===== config.mk =====
export PLATFORM = ihp-sg13g2
export DESIGN_NAME = ycbcr_to_rgb565_flat
export DESIGN_NICKNAME = d
export VERILOG_FILES = /design/src/rtl/ycbcr_to_rgb565_pkg.sv /design/src/rtl/ycbcr_to_rgb565_if.sv /design/src/rtl/ycbcr_to_rgb565_clamp.sv /design/src/rtl/ycbcr_to_rgb565.sv /design/src/flat_wrapper.sv
export SDC_FILE = /design/constraint.sdc
export NUM_CORES = 1
export LEC_CHECK = 0
export BUFFER_PORTS_ARGS = -buffer_cell sg13g2_buf_2
export CAP_MARGIN = 10
export CORE_MARGIN = 20
export CORE_UTILIZATION = 30
export CTS_CLUSTER_DIAMETER = 30
export CTS_CLUSTER_SIZE = 5
export DETAILED_ROUTE_END_ITERATION = 7
export GPL_TIMING_DRIVEN = 0
export PLACE_DENSITY_LB_ADDON = 0.3
export SYNTH_ARGS = -nofsm -noshare
export SYNTH_HDL_FRONTEND = slang
export SYNTH_SLANG_ARGS = --single-unit

===== constraint.sdc =====
create_clock -name clk -period 2.88 [get_ports clk]
set_input_delay 0.144 -clock clk [delete_from_list [all_inputs] [get_ports clk]]
set_output_delay 0.144 -clock clk [all_outputs]
set_load 0.01 [all_outputs]

===== src/rtl/ycbcr_to_rgb565_pkg.sv =====
// Shared constants for the YCbCr -> RGB converter.
// The coefficients are BT.601 full-range values scaled by 2^FRAC_BITS.
package ycc_pkg;
   localparam logic signed [17:0] KR_CR     = 18'sd359;
   localparam logic signed [17:0] KG_CB     = 18'sd88;
   localparam logic signed [17:0] KG_CR     = 18'sd183;
   localparam logic signed [17:0] KB_CB     = 18'sd454;
   localparam logic signed [8:0]  C_OFFSET  = 9'sd128;
   localparam int                 FRAC_BITS = 8;
   // Also used by the rgb_to_ycbcr side to keep its timing signals aligned.
   localparam int                 PIPE_LAT  = 4;
endpackage


===== src/rtl/ycbcr_to_rgb565_if.sv =====
// Pixel bus for the converter: the YCbCr input with its timing, and the RGB output with its timing.
interface ycbcr_to_rgb565_if;
   logic [7:0]  i_y;
   logic [7:0]  i_cb;
   logic [7:0]  i_cr;
   logic        i_h_sync;
   logic        i_v_sync;
   logic        i_data_en;
   logic [23:0] o_rgb888;
   logic [15:0] o_rgb565;
   logic        o_h_sync;
   logic        o_v_sync;
   logic        o_data_en;

   modport master (
      output i_y, i_cb, i_cr, i_h_sync, i_v_sync, i_data_en,
      input  o_rgb888, o_rgb565, o_h_sync, o_v_sync, o_data_en
   );

   modport slave (
      input  i_y, i_cb, i_cr, i_h_sync, i_v_sync, i_data_en,
      output o_rgb888, o_rgb565, o_h_sync, o_v_sync, o_data_en
   );
endinterface


===== src/rtl/ycbcr_to_rgb565_clamp.sv =====
// Saturates a signed 8.8 fixed-point channel sum to an unsigned 8-bit value.
module ycc_clamp_u8 (
   input  logic signed [17:0] sum,
   output logic [7:0]         value
);
   logic unused_frac;

   assign unused_frac = ^sum[7:0];

   always_comb begin
      value = sum[15:8];
      if (sum[17])
         value = 8'h00;
      else if (sum[16])
         value = 8'hff;
   end
endmodule


===== src/rtl/ycbcr_to_rgb565.sv =====
// Four-stage YCbCr -> RGB888/RGB565 converter. The timing signals travel in a shift register
// of the same depth as the datapath, so they leave the block aligned with the pixel data.
module ycbcr_to_rgb565
   import ycc_pkg::*;
#(
   parameter bit ROUND      = 1'b1,
   parameter bit BLANK_ZERO = 1'b1
) (
   input logic              clk,
   input logic              rst_n,
   ycbcr_to_rgb565_if.slave pix
);
   localparam logic signed [17:0] RND = ROUND ? 18'sd128 : 18'sd0;

   logic signed [8:0]  cb_s1, cr_s1;
   logic signed [17:0] y_s1, y_s2;
   logic signed [17:0] p_r_cr, p_g_cb, p_g_cr, p_b_cb;
   logic signed [17:0] r_sum, g_sum, b_sum;
   logic [7:0]         r_sat, g_sat, b_sat;
   logic [23:0]        rgb;
   logic [PIPE_LAT-1:0] hs_d, vs_d, de_d;

   ycc_clamp_u8 u_clamp_r (.sum(r_sum), .value(r_sat));
   ycc_clamp_u8 u_clamp_g (.sum(g_sum), .value(g_sat));
   ycc_clamp_u8 u_clamp_b (.sum(b_sum), .value(b_sat));

   always_ff @(posedge clk or negedge rst_n) begin
      if (!rst_n) begin
         cb_s1  <= '0;
         cr_s1  <= '0;
         y_s1   <= '0;
         y_s2   <= '0;
         p_r_cr <= '0;
         p_g_cb <= '0;
         p_g_cr <= '0;
         p_b_cb <= '0;
         r_sum  <= '0;
         g_sum  <= '0;
         b_sum  <= '0;
         rgb    <= '0;
         hs_d   <= '0;
         vs_d   <= '0;
         de_d   <= '0;
      end else begin
         cb_s1  <= $signed({1'b0, pix.i_cb}) - C_OFFSET;
         cr_s1  <= $signed({1'b0, pix.i_cr}) - C_OFFSET;
         y_s1   <= $signed(18'(pix.i_y) << FRAC_BITS);

         y_s2   <= y_s1;
         p_r_cr <= 18'(cr_s1) * KR_CR;
         p_g_cb <= 18'(cb_s1) * KG_CB;
         p_g_cr <= 18'(cr_s1) * KG_CR;
         p_b_cb <= 18'(cb_s1) * KB_CB;

         r_sum  <= y_s2 + p_r_cr + RND;
         g_sum  <= y_s2 - p_g_cb - p_g_cr + RND;
         b_sum  <= y_s2 + p_b_cb + RND;

         // The stage-3 copy of data_en is the one that lands alongside this pixel.
         if (BLANK_ZERO && !de_d[PIPE_LAT-2])
            rgb <= '0;
         else
            rgb <= {r_sat, g_sat, b_sat};

         hs_d <= {hs_d[PIPE_LAT-2:0], pix.i_h_sync};
         vs_d <= {vs_d[PIPE_LAT-2:0], pix.i_v_sync};
         de_d <= {de_d[PIPE_LAT-2:0], pix.i_data_en};
      end
   end

   assign pix.o_rgb888  = rgb;
   assign pix.o_rgb565  = {rgb[23:19], rgb[15:10], rgb[7:3]};
   assign pix.o_h_sync  = hs_d[PIPE_LAT-1];
   assign pix.o_v_sync  = vs_d[PIPE_LAT-1];
   assign pix.o_data_en = de_d[PIPE_LAT-1];
endmodule


===== src/flat_wrapper.sv =====
// flat-port wrapper written by rule: the top's interface ports become plain ports
module ycbcr_to_rgb565_flat import ycc_pkg::*;
#(
   parameter bit ROUND      = 1'b1,
   parameter bit BLANK_ZERO = 1'b1
)
  (clk, rst_n, pix_i_y, pix_i_cb, pix_i_cr, pix_i_h_sync, pix_i_v_sync, pix_i_data_en, pix_o_rgb888, pix_o_rgb565, pix_o_h_sync, pix_o_v_sync, pix_o_data_en);
  ycbcr_to_rgb565_if pix_i ();
  input logic clk;
  input logic rst_n;
  input wire logic [$bits(pix_i.i_y)-1:0] pix_i_y;
  input wire logic [$bits(pix_i.i_cb)-1:0] pix_i_cb;
  input wire logic [$bits(pix_i.i_cr)-1:0] pix_i_cr;
  input wire logic [$bits(pix_i.i_h_sync)-1:0] pix_i_h_sync;
  input wire logic [$bits(pix_i.i_v_sync)-1:0] pix_i_v_sync;
  input wire logic [$bits(pix_i.i_data_en)-1:0] pix_i_data_en;
  output wire logic [$bits(pix_i.o_rgb888)-1:0] pix_o_rgb888;
  output wire logic [$bits(pix_i.o_rgb565)-1:0] pix_o_rgb565;
  output wire logic [$bits(pix_i.o_h_sync)-1:0] pix_o_h_sync;
  output wire logic [$bits(pix_i.o_v_sync)-1:0] pix_o_v_sync;
  output wire logic [$bits(pix_i.o_data_en)-1:0] pix_o_data_en;
  assign pix_i.i_y = pix_i_y;
  assign pix_i.i_cb = pix_i_cb;
  assign pix_i.i_cr = pix_i_cr;
  assign pix_i.i_h_sync = pix_i_h_sync;
  assign pix_i.i_v_sync = pix_i_v_sync;
  assign pix_i.i_data_en = pix_i_data_en;
  assign pix_o_rgb888 = pix_i.o_rgb888;
  assign pix_o_rgb565 = pix_i.o_rgb565;
  assign pix_o_h_sync = pix_i.o_h_sync;
  assign pix_o_v_sync = pix_i.o_v_sync;
  assign pix_o_data_en = pix_i.o_data_en;
  ycbcr_to_rgb565 #(.ROUND(ROUND), .BLANK_ZERO(BLANK_ZERO)) u_core (.clk(clk), .rst_n(rst_n), .pix(pix_i));
endmodule

# Word level (Yosys, flattened, before mapping)

Cells that the tools add are included.

Bits of input ports: 29
Output and inout port bits: 43
Flip-flop bits (word level): 192
Logic and storage cells: 35

$mul: 4
Add/subtract/negate cells: 9
Muxes and demuxes: 7

Operators with widths:

| operator                                                             | count |
|---|---|
| 18-bit by 9-bit adder with 18-bit output, second input constant      | 3 |
| 8-bit two-way mux                                                    | 6 |
| 17-bit by 18-bit adder with 18-bit output                            | 2 |
| 24-bit two-way mux                                                   | 1 |
| 9-bit by 10-bit multiplier with 18-bit output, second input constant | 1 |
| 9-bit by 9-bit multiplier with 18-bit output, second input constant  | 1 |
| 17-bit by 18-bit subtractor with 18-bit output                       | 1 |
| 18-bit subtractor                                                    | 1 |
| 8-bit by 8-bit subtractor with 9-bit output, second input constant   | 2 |
| 9-bit by 9-bit multiplier with 17-bit output, second input constant  | 1 |
| 9-bit by 5-bit multiplier with 14-bit output, second input constant  | 1 |

# Logic depth before layout (Yosys ltp)

Depth in word-level cells: 3
Gate-level depth with buffers: 16
Gate-level depth less buffers: 12

# Modules after synthesis

Synthesis repeated with hierarchy kept, for this count alone.

Cells, all modules: 1499
Area, all modules: 21411.8 µm²

By module, submodules not included:

| module          | area an instance (µm²) | seq. area each (µm²) | cells each | times used |
|---|---|---|---|---|
| ycbcr_to_rgb565 | 21063.5                | 8426.1               | 1451       | 1 |
| ycc_clamp_u8    | 116.1                  | 0.0                  | 16         | 3 |

# Worst setup path after synthesis

Ideal clock, no wire load.

Kind: register to register
From: register u_core.cr_s1[0]
To: register u_core.p_r_cr[13]
Clock period less this slack: 2.208 ns
Stages on the path, launching flop included: 14
Path buffers: 1
Library setup time: 0.123 ns
Arrival: 2.084 ns
Slack: 0.672 ns
Required time: 2.757 ns
Cell sequence: dfrbpq_1 nand2b_2 xnor2_1 a221oi_1 nand4_1 buf_4 o21ai_1 nand3_1 a221oi_1 nor3_2 nor4_2 mux2_1 a21o_1 a21oi_1

Word-level cells in the longest chain between the ends: 1

RTL lines:

| item                                          | RTL line              | text |
|---|---|---|
| start: declaration                            | ycbcr_to_rgb565.sv:15 | `logic signed [8:0] cb_s1, cr_s1;` |
| start signal: assignment                      | ycbcr_to_rgb565.sv:46 | `cr_s1 <= $signed({1'b0, pix.i_cr}) - C_OFFSET;` |
| 9-bit by 10-bit multiplier with 18-bit output | ycbcr_to_rgb565.sv:50 | `p_r_cr <= 18'(cr_s1) * KR_CR;` |
| end signal: assignment                        | ycbcr_to_rgb565.sv:50 |  |
| end: declaration                              | ycbcr_to_rgb565.sv:17 | `logic signed [17:0] p_r_cr, p_g_cb, p_g_cr, p_b_cb;` |

Every way passes these cells.

# Worst setup path in the final report

From: register u_core.cr_s1[6]
To: register u_core.p_r_cr[15]

Same word-level chain as after synthesis.

==> run_results.csv <==
group,metric,value,unit
outcome,status,"complete, but fails checks",
outcome,violations,"fanout limit",
floorplan,tap_cells,0,
sta,relSlewSlack,82.46,%
place,gp_congestion,0.4988,
cts,clk_pin_slew,0.02,ns
floorplan,dieArea,84160,um2
sta,hold_violations,0,
critical_path,timing.rr.end,"u_core.p_r_cr[15]$_DFF_PN0_",
detailed_routing,drt_iter0_markers,578,
logic_synthesis,synth_comb_area_leader,"simple AND/OR/NAND/NOR gates",
grt,grt_usage,6.556,%
grt,metal2_usage,16.06,%
pwr,ir_drop,10.91,mV
logic_synthesis,yosys.area_share.simple,23.53,%
critical_path,crit_fanout,8,
logic_synthesis,synth_top_area_share,37.59,%
sta,fin_worst_skew,0.01407,ns
logic_synthesis,synth_fp_nets,1383,
pwr,p_per_area,371.0,nW/um2
logic_synthesis,ys_types,34,
detailed_routing,vias_per_cell,6.279,
cts,htree_num_levels,5,
grt,grt_pass1_wl,65.61,mm
critical_path,reg2reg_depth,18,
grt,grt_busiest_layer,"Metal2",
grt,grt_max_degree,17,
sta,max_freq,0.3718,GHz
layout,fillers,4004,
layout,drive_gt1_share,10.40,%
cts,cts_tree,"done",
floorplan,fp-row-count,65,
sta,worst_pin_slew,0.4397,ns
critical_path,crit_start,"u_core.cr_s1[6]$_DFF_PN0_",
detailed_routing,post_drt_wl_per_cell,26.27,um
sta,fin_crit,2.690,ns
critical_path,endpoint,"u_core.p_r_cr[15]$_DFF_PN0_",
cts,cts_buffers,49,
detailed_routing,totalWireLength,42.45,mm
detailed_routing,drcViolationCount,0,
critical_path,rrSetupSlack,0.19,ns
place,place.port_buffers,71,
floorplan,start_util,30.60,%
sta,fin_crit_sh,93.39,%
layout,finalCoreUtilization,36.21,%
logic_synthesis,synth_area_leaders,"dfrbpq_1 38%, xnor2_1 9.8%, o21ai_1 6.8%",
layout,area_growth,18.32,%
layout,regArea,7054,um2
layout,diodes,0,
pwr,power.leakage,2563,nW
critical_path,crit_type,"reg -> reg",
logic_synthesis,synth_area_per_cell,13.86,um2
sta,drv_fanout,1,
floorplan,core,61330,um2
detailed_routing,dr.pass1.iters,5,
logic_synthesis,synth_xor_area_share,13.00,%
grt,antenna_found_initial,0,
floorplan,die_x,290.1,um
grt,grtUsagemetal3,10.63,%
logic_synthesis,synth_compound_area_share,18.19,%
logic_synthesis,yosys_warnings,1,
critical_path,cp-end-kind,"register",
logic_synthesis,syn_area,18770,um2
sta,setup_violations,0,
detailed_routing,detail-route-antenna-nets,0,
grt,grt.overflow.total,0,
grt,gr-usage-metal4,0.09144,%
floorplan,pin_count,72,
detailed_routing,num_vias,10147,
grt,grt_pass1_vias,10019,
logic_synthesis,synth_mux_area_share,1.363,%
logic_synthesis,ys_ff_latch,144,
cts,clock-sinks,144,
cts,clock_path_buffers,3,
critical_path,crit_arrival,2.94,ns
flow_run,cap_violations,0,
layout,multi_input_area,10540,um2
place,dp_hpwl,33.38,mm
place,place_ws,-0.3358,ns
floorplan,die_y,290.1,um
layout,fin_nets,1631,
logic_synthesis,synth-seq-area-share,37.59,%
critical_path,rr_startpoint,"u_core.cr_s1[6]$_DFF_PN0_",
critical_path,cp-start-kind,"register",
critical_path,crit_required,3.13,ns
sta,drv_slew,0,
min_path,min_path_type,"reg -> reg",
logic_synthesis,syn_inst,1354,
logic_synthesis,synth_largest_area_cell,"dfrbpq_1",
cts,cts-root-buf,"buf_8",
sta,timing.final.ws_setup,0.1904,ns
cts,clk_latency,0.38,ns
==> cell families after synthesis <==
group                  count (synthesis)
AO/OA/AOI/OAI                        335
XOR/XNOR                             168
buffers and inverters                167
flip-flops                           144
multiplexers                          13
AND/OR/NAND/NOR                      527
==> Yosys cell counts (all sizes together) <==
master,instances
xnor2,127
o21ai,141
nand2,120
and3,3
or3,12
a21o,33
and4,2
nand4,11
nor3,37
or2,17
nor4,10
a221oi,34
buf,124
nand3b,5
nand2b,38
mux4,1
inv,43
xor2,41
and2,27
nand3,39
or4,1
a22oi,39
nor2b,39
mux2,12
a21oi,88
dfrbpq,144
nor2,166
==> flip-flops by register name, summed over array words and instances (netlist names), 10 cells and up <==
signal / flops
u_core.r_sum: 10
u_core.b_sum: 10
u_core.p_b_cb: 13
u_core.p_g_cr: 14
u_core.p_r_cr: 11
u_core.g_sum: 10
u_core.pix.o_rgb888: 24
==> how the worst min path moves through the flow <==
stage / startpoint / end / slack (ns) / cells after the start
after global placement: u_core.y_s1[9]$_DFF_PN0_ / u_core.y_s2[9]$_DFF_PN0_ / 0.18 / 0
after global routing: u_core.y_s1[13]$_DFF_PN0_ / u_core.y_s2[13]$_DFF_PN0_ / 0.16 / 0
after floorplan: pix_i_cb[0] / u_core.cb_s1[0]$_DFF_PN0_ / 0.18 / 0
after detailed placement: u_core.hs_d[0]$_DFF_PN0_ / u_core.hs_d[1]$_DFF_PN0_ / 0.18 / 0
final: u_core.y_s1[13]$_DFF_PN0_ / u_core.y_s2[13]$_DFF_PN0_ / 0.18 / 0
after CTS: u_core.y_s1[13]$_DFF_PN0_ / u_core.y_s2[13]$_DFF_PN0_ / 0.15 / 0
==> placed cells by master, fill, tap and decap left out, types with 39 or more instances in the layout <==
cell type  count
a22oi_1       39
nor2_1       164
buf_2        109
nor2b_1       39
inv_1         57
nand3_1       39
dfrbpq_1     144
buf_1        184
xnor2_1      127
a21oi_1       87
xor2_1        41
nand2_1      120
o21ai_1      141
==> repair_timing <==
action,4_1_cts,5_1_grt
gates resized for setup,0,15
gates cloned,0,0
pin swaps,2,1
setup buffers,3,1
endpoints found under the setup margin,3,11
hold endpoints to repair,27,0
hold buffers,27,0
==> through the flow <==
| stage | cells | setup TNS [ns] | area, um2 | hold WS, ns | power, mW |
|---|---|---|---|---|---|
| final | 1616 | 0 | 22200 | 0.1790 | 8.239 |
| after global routing | 1616 | -0.01670 | 22200 | 0.1571 | 8.694 |
| after CTS | 1615 | 0 | 22160 | 0.1479 | 8.283 |
| after detailed placement | 1520 | -0.9476 | 20100 | 0.1842 | 5.817 |
| after global placement | 1425 | 0 | 19410 | 0.1837 | 5.760 |
| after floorplan | 1354 | 0 | 18770 | 0.1762 | 5.233 |
==> cell type report <==
type                            instances  area share [%]
Multi-Input combinational cell       1043           47.48
Sequential cell                       144           31.77
Timing Repair Buffer                  197           8.245
Clock buffer                           49           6.774
Buffer                                124           4.274
Inverter                               43           1.070
Clock inverter                         16          0.3922
==> metal layers <==
metal | wire length, um | up-vias | part of all wire (%)
Metal5 | 61 | - | 0.14
Metal4 | 2077 | 9 | 4.9
Metal3 | 18830 | 344 | 44
Metal2 | 21480 | 4610 | 51
Metal1 | - | 5184 | -
==> where the power goes <==
group          internal (mW)  total, mW  switching, mW
logic                   1.02       2.31           1.29
registers               3.40       3.53          0.137
clock network           1.66       2.40          0.731
total                   6.08       8.24           2.16
==> critical path, stage by stage, from the launching register on <==
cell      delay (ns)
dfrbpq_1        0.17
buf_2           0.07
buf_1           0.18
inv_2           0.14
a21o_1          0.17
xnor2_1         0.08
buf_2           0.09
buf_1           0.16
a21oi_1         0.12
a21o_1          0.13
a221oi_1        0.21
buf_1           0.19
a21o_1          0.17
nor3_2          0.06
nor4_2          0.21
buf_2           0.16
o21ai_1         0.07
a22oi_1         0.09
and2_1          0.10
Power figures use the tool's default switching activity.
